File: src/rtl/gol_pkg.sv
// Shared VGA timing defaults, the pipeline stage type and the line/frame total helper
// for the Game-of-Life scanout.
package gol_pkg;

  localparam int unsigned H_ACT_DEF = 640;
  localparam int unsigned H_FP_DEF  = 16;
  localparam int unsigned H_SYN_DEF = 96;
  localparam int unsigned H_BP_DEF  = 48;
  localparam int unsigned V_ACT_DEF = 480;
  localparam int unsigned V_FP_DEF  = 10;
  localparam int unsigned V_SYN_DEF = 2;
  localparam int unsigned V_BP_DEF  = 33;

  typedef struct packed {
    logic act;
    logic hs;
    logic vs;
  } sync_t;

  localparam sync_t SYNC_IDLE = '{act: 1'b0, hs: 1'b1, vs: 1'b1};

  // Total period (H_TOT or V_TOT) from its four timing segments.
  function automatic int unsigned timing_total(input int unsigned act, input int unsigned fp,
                                               input int unsigned syn, input int unsigned bp);
    return act + fp + syn + bp;
  endfunction

  localparam int unsigned H_TOT_DEF = timing_total(H_ACT_DEF, H_FP_DEF, H_SYN_DEF, H_BP_DEF);
  localparam int unsigned V_TOT_DEF = timing_total(V_ACT_DEF, V_FP_DEF, V_SYN_DEF, V_BP_DEF);

endpackage

File: src/rtl/vga_counter.sv
// Pixel-clock divider plus horizontal/vertical raster counters with a frame-origin pulse.
module vga_counter
  import gol_pkg::*;
#(
  parameter int unsigned CLK_DIV = 2,
  parameter int unsigned H_TOT   = H_TOT_DEF,
  parameter int unsigned V_TOT   = V_TOT_DEF
)(
  input  logic       clk,
  input  logic       rst_b,
  output logic       pix_tick,
  output logic [9:0] hcnt,
  output logic [9:0] vcnt,
  output logic       frame_start
);

  logic h_last;
  logic v_last;

  generate
    if (CLK_DIV <= 1) begin : g_nodiv
      assign pix_tick = 1'b1;
    end else begin : g_div
      localparam int unsigned DW = $clog2(CLK_DIV);
      logic [DW-1:0] div;

      always_ff @(posedge clk or negedge rst_b) begin
        if (!rst_b) begin
          div <= '0;
        end else if (div == DW'(CLK_DIV - 1)) begin
          div <= '0;
        end else begin
          div <= div + 1'b1;
        end
      end

      assign pix_tick = (div == DW'(CLK_DIV - 1));
    end
  endgenerate

  assign h_last = (hcnt == 10'(H_TOT - 1));
  assign v_last = (vcnt == 10'(V_TOT - 1));

  // frame_start marks a genuine wrap only; the reset-forced (0,0) never pulses.
  always_ff @(posedge clk or negedge rst_b) begin
    if (!rst_b) begin
      hcnt        <= '0;
      vcnt        <= '0;
      frame_start <= 1'b0;
    end else begin
      frame_start <= pix_tick && h_last && v_last;
      if (pix_tick) begin
        if (h_last) begin
          hcnt <= '0;
          vcnt <= v_last ? '0 : vcnt + 1'b1;
        end else begin
          hcnt <= hcnt + 1'b1;
        end
      end
    end
  end

endmodule

File: src/rtl/gol_vga_scanout.sv
// VGA scanout: raster counters, sync/blank delay line matching the object latency,
// and the object/background/blank colour mux.
module gol_vga_scanout
  import gol_pkg::*;
#(
  parameter int unsigned CLK_DIV = 2,
  parameter int unsigned OBJ_LAT = 2,
  parameter int unsigned H_ACT   = H_ACT_DEF,
  parameter int unsigned H_FP    = H_FP_DEF,
  parameter int unsigned H_SYN   = H_SYN_DEF,
  parameter int unsigned H_BP    = H_BP_DEF,
  parameter int unsigned V_ACT   = V_ACT_DEF,
  parameter int unsigned V_FP    = V_FP_DEF,
  parameter int unsigned V_SYN   = V_SYN_DEF,
  parameter int unsigned V_BP    = V_BP_DEF,
  parameter logic [23:0] BG_RGB  = 24'h000040
)(
  input  logic        clk,
  input  logic        rst_b,
  input  logic [23:0] gol_rgb,
  input  logic        gol_gfx_en,
  output logic [9:0]  abs_ptrR,
  output logic [9:0]  abs_ptrC,
  output logic        frame_start,
  output logic        vga_hs,
  output logic        vga_vs,
  output logic        vga_blank_n,
  output logic [7:0]  vga_r,
  output logic [7:0]  vga_g,
  output logic [7:0]  vga_b
);

  logic        pix_tick;
  logic [9:0]  hcnt;
  logic [9:0]  vcnt;
  sync_t       raw;
  sync_t       dly;
  logic [23:0] rgb;

  vga_counter #(
    .CLK_DIV (CLK_DIV),
    .H_TOT   (timing_total(H_ACT, H_FP, H_SYN, H_BP)),
    .V_TOT   (timing_total(V_ACT, V_FP, V_SYN, V_BP))
  ) u_counter (
    .clk         (clk),
    .rst_b       (rst_b),
    .pix_tick    (pix_tick),
    .hcnt        (hcnt),
    .vcnt        (vcnt),
    .frame_start (frame_start)
  );

  assign abs_ptrC = hcnt;
  assign abs_ptrR = vcnt;

  always_comb begin
    raw     = SYNC_IDLE;
    raw.act = (hcnt < 10'(H_ACT)) && (vcnt < 10'(V_ACT));
    raw.hs  = !((hcnt >= 10'(H_ACT + H_FP)) && (hcnt < 10'(H_ACT + H_FP + H_SYN)));
    raw.vs  = !((vcnt >= 10'(V_ACT + V_FP)) && (vcnt < 10'(V_ACT + V_FP + V_SYN)));
  end

  // Delay matches the object pipeline so sync, blank and colour stay aligned.
  generate
    if (OBJ_LAT == 0) begin : g_nodly
      assign dly = raw;
    end else begin : g_dly
      sync_t stage [OBJ_LAT];

      always_ff @(posedge clk or negedge rst_b) begin
        if (!rst_b) begin
          for (int unsigned i = 0; i < OBJ_LAT; i++) stage[i] <= SYNC_IDLE;
        end else if (pix_tick) begin
          stage[0] <= raw;
          for (int unsigned i = 1; i < OBJ_LAT; i++) stage[i] <= stage[i-1];
        end
      end

      assign dly = stage[OBJ_LAT-1];
    end
  endgenerate

  // Object inputs are consulted only inside the delayed active window.
  always_ff @(posedge clk or negedge rst_b) begin
    if (!rst_b) begin
      vga_hs      <= 1'b1;
      vga_vs      <= 1'b1;
      vga_blank_n <= 1'b0;
      rgb         <= '0;
    end else if (pix_tick) begin
      vga_hs      <= dly.hs;
      vga_vs      <= dly.vs;
      vga_blank_n <= dly.act;
      if (!dly.act) begin
        rgb <= '0;
      end else if (gol_gfx_en) begin
        rgb <= gol_rgb;
      end else begin
        rgb <= BG_RGB;
      end
    end
  end

  assign vga_r = rgb[23:16];
  assign vga_g = rgb[15:8];
  assign vga_b = rgb[7:0];

endmodule
File: config.mk
export PLATFORM = ihp-sg13g2
export DESIGN_NAME = gol_vga_scanout
export DESIGN_NICKNAME = d
export VERILOG_FILES = /design/src/rtl/gol_pkg.sv /design/src/rtl/vga_counter.sv /design/src/rtl/gol_vga_scanout.sv
export SDC_FILE = /design/constraint.sdc
export NUM_CORES = 1
export LEC_CHECK = 0
export BUFFER_PORTS_ARGS = -buffer_cell sg13g2_buf_2
export CORE_AREA = 18 18 115 118
export DETAILED_ROUTE_END_ITERATION = 8
export DIE_AREA = 0 0 133 136
export PLACE_DENSITY = 0.84
export SYNTH_ARGS = -nofsm -noshare
export SYNTH_HDL_FRONTEND = slang
export SYNTH_SLANG_ARGS = --single-unit
export TNS_END_PERCENT = 30
File: constraint.sdc
create_clock -name clk -period 1.1 [get_ports clk]
set_input_delay 0.055 -clock clk [delete_from_list [all_inputs] [get_ports clk]]
set_output_delay 0.055 -clock clk [all_outputs]
set_load 0.01 [all_outputs]
File: ihp-sg13g2_excerpts/config.mk
# From ihp-sg13g2/config.mk (excerpt)
# The design's config.mk overrides what is set with ?=.
export DONT_USE_CELLS += \
sg13g2_lgcp_1 \
sg13g2_sighold \
sg13g2_slgcp_1 \
sg13g2_dfrbp_2
export IO_PLACER_V ?= Metal2
export IO_PLACER_H ?= Metal3
export CORE_MARGIN ?= 17.5
export PLACE_DENSITY ?= 0.65
export MIN_ROUTING_LAYER    ?= Metal2
export MAX_ROUTING_LAYER    ?= Metal5
File: ihp-sg13g2_excerpts/tech.lef
# From ihp-sg13g2/lef/sg13g2_tech.lef (excerpt)
LAYER Metal1
  TYPE ROUTING ;
  DIRECTION HORIZONTAL ;
  PITCH 0.42 ;
  WIDTH 0.16 ;
END Metal1
LAYER Metal2
  TYPE ROUTING ;
  DIRECTION VERTICAL ;
  PITCH 0.48 ;
  WIDTH 0.20 ;
END Metal2
LAYER Metal3
  TYPE ROUTING ;
  DIRECTION HORIZONTAL ;
  PITCH 0.42 ;
  WIDTH 0.20 ;
END Metal3
LAYER Metal4
  TYPE ROUTING ;
  DIRECTION VERTICAL ;
  PITCH 0.48 ;
  WIDTH 0.20 ;
END Metal4
LAYER Metal5
  TYPE ROUTING ;
  DIRECTION HORIZONTAL ;
  PITCH 0.42 ;
  WIDTH 0.20 ;
END Metal5
# From ihp-sg13g2/lef/sg13g2_stdcell.lef (excerpt)
SITE CoreSite
  CLASS CORE ;
  SIZE 0.48 BY 3.78 ;
END CoreSite
File: ihp-sg13g2_excerpts/setRC.tcl
# From ihp-sg13g2/setRC.tcl (excerpt)
# Resistance in kohm and capacitance in pF, per um of wire. Final timing uses extracted values instead.
set_layer_rc -layer Metal2 -resistance 2.53519E-03 -capacitance 1.69121E-04
set_layer_rc -layer Metal3 -resistance 1.54329E-03 -capacitance 1.82832E-04
set_layer_rc -layer Metal4 -resistance 6.31424E-04 -capacitance 1.66454E-04
set_layer_rc -layer Metal5 -resistance 6.84051E-04 -capacitance 8.57431E-05
set_wire_rc -signal -resistance 2.07259E-03 -capacitance 1.73072E-04
set_wire_rc -clock -resistance 2.48603E-03 -capacitance 1.44812E-04
File: ihp-sg13g2_excerpts/cells.lib
/* An excerpt, not the whole library; the values are those that the flow read. Cells: for some kinds
   of gate, the type with the most total area after synthesis of run 1. Some cells of the worst
   setup path after layout of run 1 are included. Delay tables are given for some arcs of that path,
   cut to the rows and columns near its slews and loads. Where several tables fit an arc's edges,
   the slowest sets its delay; tables that set no delay on this path are left out. Further tables
   are examples, with their first few index points only. Everything else is left out. */
/* ihp-sg13g2/lib/sg13g2_stdcell_typ_1p20V_25C.lib */
library (sg13g2_stdcell_typ_1p20V_25C) {
  delay_model : table_lookup;
  capacitive_load_unit (1,pf);
  leakage_power_unit : "1pW";
  time_unit : "1ns";
  voltage_unit : "1V";
  input_threshold_pct_fall : 50;
  input_threshold_pct_rise : 50;
  nom_temperature : 25;
  nom_voltage : 1.2;
  output_threshold_pct_fall : 50;
  output_threshold_pct_rise : 50;
  slew_lower_threshold_pct_fall : 20;
  slew_lower_threshold_pct_rise : 20;
  slew_upper_threshold_pct_fall : 80;
  slew_upper_threshold_pct_rise : 80;
  operating_conditions (sg13g2_stdcell_typ_1p20V_25C) {
    process : 1;
    temperature : 25;
    voltage : 1.2;
  }
  power_lut_template (POWER_7x7ds1) {
    variable_1 : input_transition_time;
    variable_2 : total_output_net_capacitance;
  }
  lu_table_template (TIMING_DELAY_7x7ds1) {
    variable_1 : input_net_transition;
    variable_2 : total_output_net_capacitance;
  }
  power_lut_template (passive_POWER_7x1ds1) {
    variable_1 : input_transition_time;
  }
  cell (sg13g2_a22oi_1) {
    area : 10.8486;
    cell_leakage_power : 138.865;
    pin (Y) {
      direction : "output";
      function : "!((A1*A2)+(B1*B2))";
      max_capacitance : 0.3;
      internal_power () {
        related_pin : "B2";
        rise_power (POWER_7x7ds1) {
          index_1 ("0.0186, 0.0966");
          index_2 ("0.001, 0.0234, 0.039");
          values ( \
            "0.00281697, 0.00308297, 0.00307013", \
            "0.0025287, 0.00283682, 0.00290259" \
          );
        }
      }
    }
    pin (A1) {
      direction : "input";
      capacitance : 0.00310361;
    }
    pin (A2) {
      direction : "input";
      capacitance : 0.00309569;
    }
    pin (B1) {
      direction : "input";
      capacitance : 0.00303787;
    }
    pin (B2) {
      direction : "input";
      capacitance : 0.00301539;
    }
  }
  cell (sg13g2_and2_2) {
    area : 10.8864;
    pin (X) {
      direction : "output";
      function : "(A*B)";
      max_capacitance : 0.6;
      timing () {
        related_pin : "B";
        timing_sense : positive_unate;
        timing_type : combinational;
        cell_rise (TIMING_DELAY_7x7ds1) {
          index_1 ("0.0186, 0.0966");
          index_2 ("0.001, 0.0468");
          values ( \
            "0.0863817, 0.164218", \
            "0.119986, 0.198528" \
          );
        }
      }
    }
    pin (A) {
      direction : "input";
      capacitance : 0.00253864;
    }
    pin (B) {
      direction : "input";
      capacitance : 0.00255322;
    }
  }
  cell (sg13g2_and3_2) {
    area : 12.7008;
    pin (X) {
      direction : "output";
      function : "(A*B*C)";
      max_capacitance : 0.6;
      timing () {
        related_pin : "B";
        timing_sense : positive_unate;
        timing_type : combinational;
        cell_rise (TIMING_DELAY_7x7ds1) {
          index_1 ("0.0186, 0.0966");
          index_2 ("0.001, 0.0468, 0.078");
          values ( \
            "0.121094, 0.210044, 0.255274", \
            "0.153584, 0.242931, 0.288392" \
          );
        }
      }
    }
    pin (A) {
      direction : "input";
      capacitance : 0.00255446;
    }
    pin (B) {
      direction : "input";
      capacitance : 0.00252396;
    }
    pin (C) {
      direction : "input";
      capacitance : 0.00252784;
    }
  }
  cell (sg13g2_and4_1) {
    area : 14.5152;
    pin (X) {
      direction : "output";
      function : "(A*B*C*D)";
      max_capacitance : 0.3;
      timing () {
        related_pin : "C";
        timing_sense : positive_unate;
        timing_type : combinational;
        cell_rise (TIMING_DELAY_7x7ds1) {
          index_1 ("0.0186, 0.0966");
          index_2 ("0.001, 0.0234, 0.039");
          values ( \
            "0.135677, 0.218892, 0.264012", \
            "0.163985, 0.247489, 0.292928" \
          );
        }
      }
    }
    pin (A) {
      direction : "input";
      capacitance : 0.00236977;
    }
    pin (B) {
      direction : "input";
      capacitance : 0.00249579;
    }
    pin (C) {
      direction : "input";
      capacitance : 0.00249119;
    }
    pin (D) {
      direction : "input";
      capacitance : 0.00249915;
    }
  }
  cell (sg13g2_dfrbpq_1) {
    area : 48.9888;
    cell_leakage_power : 510.516;
    pin (Q) {
      direction : "output";
      function : "IQ";
      max_capacitance : 0.3;
    }
    pin (CLK) {
      direction : "input";
      capacitance : 0.00276968;
      internal_power () {
        rise_power (passive_POWER_7x1ds1) {
          index_1 ("0.0186, 0.0966, 0.174");
          values ( \
            "0.0110468, 0.0106605, 0.0106869" \
          );
        }
      }
    }
    pin (D) {
      direction : "input";
      capacitance : 0.00141962;
    }
    pin (RESET_B) {
      direction : "input";
      capacitance : 0.00508666;
    }
    ff (IQ,IQN) {
      clear : "RESET_B'";
      clocked_on : "CLK";
      next_state : "D";
    }
  }
  cell (sg13g2_dfrbpq_2) {
    area : 50.8032;
    pin (Q) {
      direction : "output";
      function : "IQ";
      max_capacitance : 0.6;
      timing () {
        related_pin : "CLK";
        timing_sense : non_unate;
        timing_type : rising_edge;
        cell_rise (TIMING_DELAY_7x7ds1) {
          index_1 ("0.0186, 0.0966");
          index_2 ("0.001, 0.0468");
          values ( \
            "0.167479, 0.239245", \
            "0.205028, 0.276785" \
          );
        }
      }
    }
    pin (CLK) {
      direction : "input";
      capacitance : 0.00277906;
    }
    pin (D) {
      direction : "input";
      capacitance : 0.00142328;
    }
    pin (RESET_B) {
      direction : "input";
      capacitance : 0.00513072;
    }
    ff (IQ,IQN) {
      clear : "RESET_B'";
      clocked_on : "CLK";
      next_state : "D";
    }
  }
  cell (sg13g2_inv_1) {
    area : 5.4432;
    cell_leakage_power : 63.0032;
    pin (Y) {
      direction : "output";
      function : "!(A)";
      max_capacitance : 0.3;
    }
    pin (A) {
      direction : "input";
      capacitance : 0.00286745;
    }
  }
  cell (sg13g2_nand4_1) {
    area : 10.8864;
    pin (Y) {
      direction : "output";
      function : "!(A*B*C*D)";
      max_capacitance : 0.3;
      timing () {
        related_pin : "C";
        timing_sense : negative_unate;
        timing_type : combinational;
        cell_fall (TIMING_DELAY_7x7ds1) {
          index_1 ("0.0186, 0.0966");
          index_2 ("0.001, 0.0234");
          values ( \
            "0.0791897, 0.257114", \
            "0.10484, 0.287102" \
          );
        }
      }
    }
    pin (A) {
      direction : "input";
      capacitance : 0.00287103;
    }
    pin (B) {
      direction : "input";
      capacitance : 0.00301034;
    }
    pin (C) {
      direction : "input";
      capacitance : 0.00302907;
    }
    pin (D) {
      direction : "input";
      capacitance : 0.00299934;
    }
  }
  cell (sg13g2_xnor2_1) {
    area : 14.5152;
    pin (Y) {
      direction : "output";
      function : "!(A^B)";
      max_capacitance : 0.3;
      timing () {
        related_pin : "B";
        timing_sense : positive_unate;
        timing_type : combinational;
        when : "A";
        cell_fall (TIMING_DELAY_7x7ds1) {
          index_1 ("0.0186, 0.0966, 0.174, 0.3294");
          index_2 ("0.001, 0.0234, 0.039");
          values ( \
            "0.0719399, 0.16319, 0.226812", \
            "0.103958, 0.197621, 0.261463", \
            "0.124748, 0.219568, 0.283388", \
            "0.154555, 0.252014, 0.315671" \
          );
        }
      }
    }
    pin (A) {
      direction : "input";
      capacitance : 0.00562179;
    }
    pin (B) {
      direction : "input";
      capacitance : 0.00508831;
    }
  }
}
==> Cells and area after synthesis of run 1, for the excerpt's cell types <==
{ "synth_cells_by_type": {"columns": ["cell_type", "n", "total_area_um2"], "rows": [
  ["dfrbpq_1", 55, 2694.4],
  ["a22oi_1", 23, 249.5],
  ["inv_1", 34, 185.1],
  ["xnor2_1", 11, 159.7],
  ["nand4_1", 7, 76.2],
  ["and4_1", 2, 29.0],
  ["and3_2", 1, 12.7],
  ["and2_2", 1, 10.9],
  ["types not in the excerpt (16)", 80, 807.4],
  ["total", 214, 4224.9]
]} }

==> Slew, load and delay along the final worst setup path of run 1 <==
Loads are pin plus wire capacitance. Wire resistance can move a delay away from a plain table lookup.
{ "layout_launch": {"kind": "reg2reg", "launch_clock_arrival_ns": 0.2224} }
{ "layout_arcs": {"columns": ["cell_type", "pins", "edge_in_out", "input_wire_delay_ns", "in_slew_ns", "load_pF", "cell_delay_ns"], "rows": [
  ["dfrbpq_2", "CLK to Q", "rise to rise", 0.0000, 0.0463, 0.0107, 0.1960],
  ["and4_1", "C to X", "rise to rise", 0.0002, 0.0359, 0.0073, 0.1654],
  ["and3_2", "B to X", "rise to rise", 0.0001, 0.0534, 0.0108, 0.1546],
  ["and2_2", "B to X", "rise to rise", 0.0002, 0.0482, 0.0400, 0.1652],
  ["nand4_1", "C to Y", "rise to fall", 0.0005, 0.0965, 0.0065, 0.1493],
  ["xnor2_1", "B to Y", "fall to fall", 0.0001, 0.1165, 0.0036, 0.1204]
]} }
{ "layout_capture": {"t_arrival_ns": 1.1742, "required_time_ns": 1.2091, "setup_slack_ns": 0.0349} }

==> results of run 1 <==
==> cell type report <==
| type | count | area share (%) |
|---|---|---|
| inverters | 34 | 3.34 |
| flip-flops and latches | 55 | 48.8 |
| clock buffers | 14 | 3.02 |
| repair buffers | 127 | 21.9 |
| multi-input cells | 116 | 22.8 |
| clock inverters | 1 | 0.0984 |
==> kinds of logic (layout without fill, tap and decap cells) <==
family | Yosys count | in the layout
flops | 55 | 55
simple gates | 52 | 52
compound gates | 46 | 46
buf+inv | 43 | 176
xor+xnor | 13 | 13
mux | 5 | 5
==> per-stage QoR <==
| step | hold slack, ns | setup slack [ns] | total power, W | std cells |
|---|---|---|---|---|
| after detailed placement | 0.238 | 0.0257 | 0.00290 | 313 |
| after CTS | 0.000959 | 0.0155 | 0.00369 | 339 |
| after global placement | 0.231 | 0.0467 | 0.00289 | 313 |
| final | 0.0110 | 0.0349 | 0.00367 | 347 |
| after floorplan | 0.152 | -0.0332 | 0.00279 | 214 |
| after global routing | 0.00371 | -0.0247 | 0.00379 | 347 |
==> cells in the mapped netlist <==
cell type / number
nor4_1: 4
a21o_1: 1
o21ai_1: 15
dfrbpq_1: 55
xor2_1: 2
nand3b_1: 2
and3_1: 4
nor3_1: 3
and4_1: 2
a22oi_1: 23
buf_8: 2
inv_1: 34
mux2_1: 5
and3_2: 1
and2_2: 1
nor2_1: 1
a21oi_1: 7
nand2b_1: 5
nor2b_1: 3
nand2_1: 12
xnor2_1: 11
buf_1: 7
nand4_1: 7
nand3_1: 7
==> what timing repair did <==
item                                    4_1_cts  5_1_grt
endpoints found under the setup margin        0        8
setup buffers                                 0        5
hold buffers                                 11        3
resized for setup                             0       10
endpoints found under the hold margin        11        3
==> critical path: cells and delay by family, from the launching register on <==
family        cells  cell delay [ns]
flops             1             0.20
simple gates      4             0.64
xor+xnor          1             0.12
==> flip-flops by register name, indices dropped and copies added, names as in the netlist <==
name and count:
u_counter.pix_tick 1, rgb 24, vga_vs 1, dly 3
u_counter.frame_start 1, u_counter.vcnt 10, g_dly.stage 3, vga_blank_n 1
vga_hs 1, u_counter.hcnt 10
==> report_power, final <==
group          internal, W  total, W  switching, W
logic            0.0000929  0.000174     0.0000814
registers          0.00270   0.00272     0.0000145
clock network     0.000356  0.000776      0.000420
==> worst paths after layout <==
kind	from	to	slack, ns	depth (start not counted)
max	u_counter.hcnt[2]$_DFFE_PN0P_	u_counter.vcnt[5]$_DFFE_PN0P_	0.03	5
min	gol_rgb[7]	rgb[7]$_DFFE_PN0P_	0.01	3
max reg2reg	u_counter.hcnt[2]$_DFFE_PN0P_	u_counter.vcnt[5]$_DFFE_PN0P_	0.03	5
min reg2reg	rgb[6]$_DFFE_PN0P_	rgb[6]$_DFFE_PN0P_	0.30	2
max in group asynchronous	rst_b	rgb[11]$_DFFE_PN0P_	0.66	3
min in group asynchronous	rst_b	rgb[17]$_DFFE_PN0P_	0.07	1
==> per-layer routing <==
| layer | up-vias | global-route usage (%) | share of wire [%] |
|---|---|---|---|
| Metal4 | 0 | 0.623 | 3.7 |
| Metal5 | - | 0 | 0 |
| Metal1 | 1040 | - | - |
| Metal2 | 869 | 17.8 | 58 |
| Metal3 | 48 | 9.04 | 39 |
==> cell usage in the layout, fill, tap and decap left out, drive strengths merged <==
cell type,n
nand2,12
and3,5
a21oi,7
xor2,2
nor3,3
a21o,1
dfrbpq,55
buf,127
inv,35
dlygate4sd3,14
xnor2,11
nor2b,3
nand2b,5
and2,1
mux2,5
nand4,7
and4,2
nand3,7
nor4,4
o21ai,15
nand3b,2
nor2,1
a22oi,23
==> reports/metrics.cfg, run 1 <==
[place]
place_area_um2=5060
dp_hpwl_mm=6.40
finalWeightedCongestion=0.505
place.port_buffers=74

[layout]
area_growth_pct=31.0
final-seq-area_um2=2700
multi_input_area_um2=1260
fin_area_um2=5530
nNetsFinal=370
diodes=0
finish.utilization_pct=58.4
fill_cells=515
drive_gt1_share_pct=29.7

[yosys]
yosys.area_share.xor_xnor_pct=4.47
ys_ff_latch=55
synth-simple-area-share_pct=12.0
yosys_warnings=1
synth_comb_area_leader=simple AND/OR/NAND/NOR gates
synth_cells=214
ys_seq_area_share_pct=63.8
yosys-top-cells-area=dfrbpq_1 64%, a22oi_1 5.9%, inv_1 4.4%
synth_compound_area_share_pct=10.9
synthMuxAreaShare_pct=2.15
syn_nets=241
yosysUniqueCellTypes=24
netlist_area_um2=4230
synth_top_cell_area_share_pct=63.8
yosysTopAreaCell=dfrbpq_1
avgSynthCellArea_um2=19.7

[die]
die_area_um2=18100
num_rows=26
die_w_um=133
die_h_um=136
start_util_pct=44.6
pin_count=75
tap-cell-count=0
coreArea_um2=9480

[clock_network]
root_buffer=buf_4
cts_sinks=55
tritoncts=built
clk_path_buf_depth=2
cts.clk_slew.worst_paths_ns=0.05
insertion_delay_ns=0.23
cts_buffers=9
htreeDepth=3

[detailed_routing]
metal3_length_mm=3.30
via_per_inst=5.64
drt-pass1-iter-count=4
route.antenna.remaining_nets=0
wl_mm=8.55
wl_metal2_mm=4.94
drt_iter0_drc=174
remaining_drc_errors=0
routed-wl-metal4_um=316
wl_per_cell_um=24.7
vias=1957

[sta]
fmax_mhz=939
skew_ns=0.00452
hold_violations=0
worstMarginPinSlew_ns=0.240
rsz0062_at_grt=true
drv_fanout=0
setup_tns_ns=0
relSlewSlack_pct=90.4
drv_slew=0
fin_crit_sh_pct=96.8
period_needed_ns=1.07
setup_violations=0

[power]
peakVddDrop_uv=6860
p_leak_nw=279
power.density_nw_per_um2=663

[global_route]
grt_pass1_wl_mm=13.0
grtUsageTotal_pct=6.52
antenna_found_initial=0
grt_overflow=0
grt_pass1_vias=1982
grt_start_max_net_pins=9

[run]
cap_violations=0

[setup_path]
slowest_delay_ns=0.20
worstSetupEndpointType=flip-flop
crit_chain=and4_1 > and3_2 > and2_2 > nand4_1 > xnor2_1
start_kind=flip-flop
slowest_stage=dfrbpq_2
cp.required_ns=1.21
cp_max_fo=8
arrival_ns=1.17
path_class=flip-flop to flip-flop

[worst_hold_path]
hold_class=input pin to flip-flop

[run_status]
status=completed

Power figures use the tool's default switching activity.
==> run 2: changes to the inputs <==
==> constraint.sdc (replaced) <==
create_clock -name clk -period 1.1 [get_ports clk]
set_input_delay 0.055 -clock clk [delete_from_list [all_inputs] [get_ports clk]]
set_output_delay 0.055 -clock clk [all_outputs]
set_load 0.1 [all_outputs]
==> reports/metrics.cfg, run 2 (synthesis results as in run 1) <==
[layout]
nNetsFinal=377  ; was 370
stdcell_count=353  ; was 347
largest_register=rgb  ; unchanged
area_growth_pct=33.8  ; was 31.0%
reg.largest.list=rgb x24, u_counter.hcnt x10, u_counter.vcnt x10  ; unchanged
final_cell_mix=79 x buf_2, 45 x dfrbpq_1, 35 x inv_1, 35 x buf_1, 23 x a22oi_1  ; was 82 x buf_2, 51 x dfrbpq_1, 35 x inv_1, 35 x buf_1, 23 x a22oi_1
largest_reg_flops=24  ; unchanged
diodes=0  ; unchanged
fin_area_um2=5650  ; was 5530 um2
drive_gt1_share_pct=29.2  ; was 29.7%
mostFrequentLayoutCell=buf_2  ; unchanged

[sta]
hold_violations=0  ; unchanged
worstMarginPinSlew_ns=0.222  ; was 0.240 ns
drv_slew=0  ; unchanged
period_needed_ns=1.08  ; was 1.07 ns
worst_hold_slack_ns=0.0258  ; was 0.0110 ns
fin_crit_sh_pct=98.2  ; was 96.8%
drv_fanout=0  ; unchanged
skew_ns=0.00438  ; was 0.00452 ns
fmax_mhz=926  ; was 939 MHz
relSlewSlack_pct=91.2  ; was 90.4%
rsz0062_at_grt=true  ; unchanged
setup_violations=0  ; unchanged

[die]
pin_count=75  ; unchanged
coreArea_um2=9480  ; unchanged
die_h_um=136  ; unchanged
die_area_um2=18100  ; unchanged
start_util_pct=44.6  ; unchanged
tap-cell-count=0  ; unchanged
die_w_um=133  ; unchanged
num_rows=26  ; unchanged

[detailed_routing]
routed-wl-metal4_um=511  ; was 316 um
wl_per_cell_um=25.3  ; was 24.7 um
metal3_length_mm=3.58  ; was 3.30 mm
drt_iter0_drc=209  ; was 174
drt-pass1-iter-count=4  ; unchanged
wl_metal2_mm=4.85  ; was 4.94 mm
remaining_drc_errors=0  ; unchanged
wl_mm=8.94  ; was 8.55 mm
route.antenna.remaining_nets=0  ; unchanged
via_per_inst=5.75  ; was 5.64
vias=2030  ; was 1,957

[global_route]
grt_pass1_wl_mm=13.4  ; was 13.0 mm
grt_pass1_vias=2008  ; was 1,982
grt_start_max_net_pins=9  ; unchanged
grt_overflow=0  ; unchanged
grtUsageTotal_pct=6.94  ; was 6.52%
antenna_found_initial=0  ; unchanged

[setup_path]
cp.required_ns=1.22  ; was 1.21 ns
arrival_ns=1.20  ; was 1.17 ns
start_kind=flip-flop  ; unchanged
crit_chain=and4_1 > and3_2 > and2_2 > buf_1 > nand3_1 > xnor2_1  ; was and4_1 > and3_2 > and2_2 > nand4_1 > xnor2_1
slowest_stage=dfrbpq_2  ; unchanged
crit_family=simple AND/OR/NAND/NOR gates  ; unchanged
worstSetupEndpointType=flip-flop  ; unchanged
worst-path-buf-inv=1  ; was 0
cp_max_fo=6  ; was 8
slowest_delay_ns=0.20  ; about the same
path_class=flip-flop to flip-flop  ; unchanged

[clock_network]
clk_path_buf_depth=2  ; unchanged
tritoncts=built  ; unchanged
cts_buffers=9  ; unchanged
cts_sinks=55  ; unchanged
cts.clk_slew.worst_paths_ns=0.05  ; about the same
htreeDepth=3  ; unchanged
root_buffer=buf_4  ; unchanged
insertion_delay_ns=0.23  ; about the same

[power]
p_leak_nw=277  ; was 279 nW
power.density_nw_per_um2=677  ; was 663 nW/um2
peakVddDrop_uv=7180  ; was 6860 uV

[worst_hold_path]
hold_class=input pin to flip-flop  ; unchanged

[place]
place_area_um2=5080  ; was 5060 um2
dp_hpwl_mm=6.65  ; was 6.40 mm
finalWeightedCongestion=0.523  ; was 0.505
numPlacedInstances=313  ; unchanged
place.port_buffers=74  ; unchanged

[run_status]
status=completed  ; unchanged

[run]
cap_violations=0  ; unchanged

-- run 2: layer usage --
metal / GRT usage, % / part of all wire [%]
Metal2: 19.3 / 54
Metal3: 9.61 / 40
Metal4: 0.244 / 5.7
Metal5: 0 / 0
-- run 2: path summary, 6_finish.rpt --
check / start / end / slack [ns] / cells after the start
setup / recovery: u_counter.hcnt[2]$_DFFE_PN0P_ / u_counter.vcnt[7]$_DFFE_PN0P_ / 0.02 / 6
hold / removal: gol_rgb[18] / rgb[18]$_DFFE_PN0P_ / 0.03 / 3
setup reg to reg: u_counter.hcnt[2]$_DFFE_PN0P_ / u_counter.vcnt[7]$_DFFE_PN0P_ / 0.02 / 6
hold reg to reg: dly[0]$_DFFE_PN1P_ / vga_vs$_DFFE_PN1P_ / 0.30 / 2
max in group asynchronous: rst_b / u_counter.hcnt[1]$_DFFE_PN0P_ / 0.70 / 3
min in group asynchronous: rst_b / rgb[21]$_DFFE_PN0P_ / 0.06 / 1
-- run 2: per-stage QoR --
step	setup TNS (ns)	setup slack (ns)	util, %	total power [W]
floorplan	-1.42	-0.219	-	0.00293
global placement	0	0.0500	53.6	0.00303
detailed placement	0	0.00209	53.6	0.00304
CTS	0	0.00657	59.0	0.00384
global route	-0.356	-0.0670	59.6	0.00394
finish	0	0.0200	59.6	0.00383
-- run 2: power breakdown --
part	internal, W	switching [W]	total, W
clock network	0.000346	0.000428	0.000774
registers	0.00270	0.0000145	0.00272
logic	0.000110	0.000226	0.000336
-- run 2: worst min-delay path: stages --
cell and delay (ns):
buf_2 0.06, a22oi_1 0.07, inv_1 0.04
-- run 2: final cells by class --
cell class / count / area, um2
timing repair buffer: 134 / 1340
inverter: 34 / 185
clock buffer: 13 / 160
clock inverter: 1 / 5.44
multi-input combinational: 116 / 1250
fill: 494 / 3830
sequential: 55 / 2710
-- run 2: what timing repair did --
action / 4_1_cts / 5_1_grt
endpoints found under the setup margin: 1 / 8
gates resized for setup: 1 / 1
gates cloned: 0 / 0
pin swaps: 0 / 3
setup buffers: 1 / 3
endpoints found under the hold margin: 20 / 2
hold buffers: 20 / 2
==> run 3: changes to the inputs <==
--- a/config.mk
+++ b/config.mk
@@ -9,7 +9,7 @@
 export CORE_AREA = 18 18 115 118
 export DETAILED_ROUTE_END_ITERATION = 8
 export DIE_AREA = 0 0 133 136
-export PLACE_DENSITY = 0.84
+export PLACE_DENSITY_LB_ADDON = 0.12
 export SYNTH_ARGS = -nofsm -noshare
 export SYNTH_HDL_FRONTEND = slang
 export SYNTH_SLANG_ARGS = --single-unit
==> reports/metrics.cfg, run 3 (synthesis results as in run 1) <==
[setup_path]
path_class=flip-flop to flip-flop  ; unchanged
slowest_delay_ns=0.21  ; was 0.20 ns
arrival_ns=1.17  ; was 1.20 ns
worst-r2r-cell-count=6  ; unchanged
crit_chain=and4_1 > and3_2 > and2_2 > buf_1 > nand4_1 > o21ai_1  ; was and4_1 > and3_2 > and2_2 > buf_1 > nand3_1 > xnor2_1
r2r-start=u_counter.hcnt[1]$_DFFE_PN0P_  ; was u_counter.hcnt[2]$_DFFE_PN0P_
cp_max_fo=8  ; was 6
reg2reg_to=u_counter.vcnt[2]$_DFFE_PN0P_  ; was u_counter.vcnt[7]$_DFFE_PN0P_
worst-path-buf-inv=1  ; unchanged
slowest_stage=dfrbpq_2  ; unchanged
crit_family=simple AND/OR/NAND/NOR gates  ; unchanged
start_kind=flip-flop  ; unchanged
cp.required_ns=1.21  ; was 1.22 ns
worstSetupStartpoint=u_counter.hcnt[1]$_DFFE_PN0P_  ; was u_counter.hcnt[2]$_DFFE_PN0P_
r2r_setup_slack_ns=0.04  ; was 0.02 ns
worstSetupEndpointType=flip-flop  ; unchanged

[sta]
hold_violations=0  ; unchanged
worstMarginPinSlew_ns=0.265  ; was 0.222 ns
relSlewSlack_pct=89.4  ; was 91.2%
period_needed_ns=1.06  ; was 1.08 ns
fin_crit_sh_pct=96.4  ; was 98.2%
fmax_mhz=943  ; was 926 MHz
drv_slew=0  ; unchanged
setup_violations=0  ; unchanged
rsz0062_at_grt=true  ; unchanged
skew_ns=0.00258  ; was 0.00438 ns
drv_fanout=0  ; unchanged

[detailed_routing]
drt_iter0_drc=106  ; was 209
wl_mm=8.57  ; was 8.94 mm
remaining_drc_errors=0  ; unchanged
vias=1972  ; was 2,030
wl_per_cell_um=24.3  ; was 25.3 um
via_per_inst=5.60  ; was 5.75
route.antenna.remaining_nets=0  ; unchanged
drt-pass1-iter-count=4  ; unchanged

[clock_network]
tritoncts=built  ; unchanged
root_buffer=buf_4  ; unchanged
cts.clk_slew.worst_paths_ns=0.05  ; about the same
clk_path_buf_depth=2  ; unchanged
htreeDepth=3  ; unchanged
insertion_delay_ns=0.23  ; about the same
cts_buffers=9  ; unchanged
cts_sinks=55  ; unchanged

[layout]
stdcell_count=352  ; was 353
nNetsFinal=375  ; was 377
fin_area_um2=5610  ; was 5650 um2
final_cell_mix=81 x buf_2, 45 x dfrbpq_1, 37 x buf_1, 35 x inv_1, 23 x a22oi_1  ; was 79 x buf_2, 45 x dfrbpq_1, 35 x inv_1, 35 x buf_1, 23 x a22oi_1
area_growth_pct=32.8  ; was 33.8%
fill_cells=507  ; was 494
mostFrequentLayoutCell=buf_2  ; unchanged
reg.largest.list=rgb x24, u_counter.hcnt x10, u_counter.vcnt x10  ; unchanged
largest_reg_flops=24  ; unchanged
drive_gt1_share_pct=30.1  ; was 29.2%
diodes=0  ; unchanged
largest_register=rgb  ; unchanged

[worst_hold_path]
holdPathStages=3  ; unchanged
hp-start=gol_rgb[15]  ; was gol_rgb[18]
hold_class=input pin to flip-flop  ; unchanged
hold-path-endpoint=rgb[15]$_DFFE_PN0P_  ; was rgb[18]$_DFFE_PN0P_

[place]
place.port_buffers=74  ; unchanged
finalWeightedCongestion=0.484  ; was 0.523
place_area_um2=5100  ; was 5080 um2
dp_hpwl_mm=6.36  ; was 6.65 mm
numPlacedInstances=316  ; was 313

[power]
power.density_nw_per_um2=681  ; was 677 nW/um2
peakVddDrop_uv=7760  ; was 7180 uV
p_leak_nw=277  ; about the same

[run_status]
status=completed  ; unchanged

[global_route]
grt_start_max_net_pins=9  ; unchanged
grt_pass1_wl_mm=13.2  ; was 13.4 mm
grt_overflow=0  ; unchanged
grtUsageTotal_pct=6.61  ; was 6.94%
grt_pass1_vias=2078  ; was 2,008
antenna_found_initial=0  ; unchanged

[die]
pin_count=75  ; unchanged
die_area_um2=18100  ; unchanged
die_w_um=133  ; unchanged
coreArea_um2=9480  ; unchanged
num_rows=26  ; unchanged
start_util_pct=44.6  ; unchanged
die_h_um=136  ; unchanged
tap-cell-count=0  ; unchanged

[run]
cap_violations=0  ; unchanged

-- run 3: changes by cell type in the layout (fill, tap and decap cells not counted), sizes merged --
cell,delta
dlygate4sd3,-4
buf,+3
-- run 3: per-stage QoR --
stage	total power [W]	utilization (%)	setup WS (ns)	TNS, ns	hold WS, ns
global route	0.00394	59.2	-0.0209	-0.0384	0.00135
detailed placement	0.00304	53.8	0.0300	0	0.235
CTS	0.00384	58.2	0.0172	0	0.00114
finish	0.00382	59.2	0.0401	0	0.0101
floorplan	0.00293	-	-0.219	-1.42	0.152
global placement	0.00304	53.8	0.0458	0	0.231
-- run 3: worst max path at each step --
stage | end | cells after the start
after floorplan | u_counter.vcnt[8]$_DFFE_PN0P_ | 6
after global placement | u_counter.vcnt[1]$_DFFE_PN0P_ | 6
after detailed placement | u_counter.vcnt[6]$_DFFE_PN0P_ | 6
after CTS | u_counter.vcnt[6]$_DFFE_PN0P_ | 6
after global routing | u_counter.vcnt[2]$_DFFE_PN0P_ | 5
final | u_counter.vcnt[2]$_DFFE_PN0P_ | 6
-- run 3: worst reg2reg max path: stages (launching register included) --
cell and delay, ns:
dfrbpq_2 0.21, and4_1 0.15, and3_2 0.15, and2_2 0.17, buf_1 0.10, nand4_1 0.11, o21ai_1 0.05
-- run 3: cell type report --
type	instances	area, um2	share of cell area [%]
clock buffers	14	167	2.97
repair buffers	132	1280	22.9
multi-input cells	116	1260	22.4
clock inverters	1	5.44	0.0970
flip-flops and latches	55	2710	48.3
inverters	34	185	3.30
-- run 3: repair_timing --
action / CTS / global route
hold endpoints to repair: 15 / 3
endpoints found under the setup margin: 0 / 9
hold buffers: 15 / 3
resized for setup: 0 / 5
setup buffers: 0 / 3
-- run 3: per-layer routing --
| layer | up-vias | global-route usage [%] | wire [um] |
|---|---|---|---|
| Metal2 | 904 | 17.0 | 4560 |
| Metal5 | - | 0 | 0 |
| Metal1 | 1052 | - | - |
| Metal3 | 16 | 10.3 | 3890 |
| Metal4 | 0 | 0 | 121 |
-- run 3: report_power, final --
part	total, W	switching (W)	internal, W
Sequential	0.00272	0.0000134	0.00270
Combinational	0.000327	0.000224	0.000103
Clock	0.000780	0.000424	0.000356
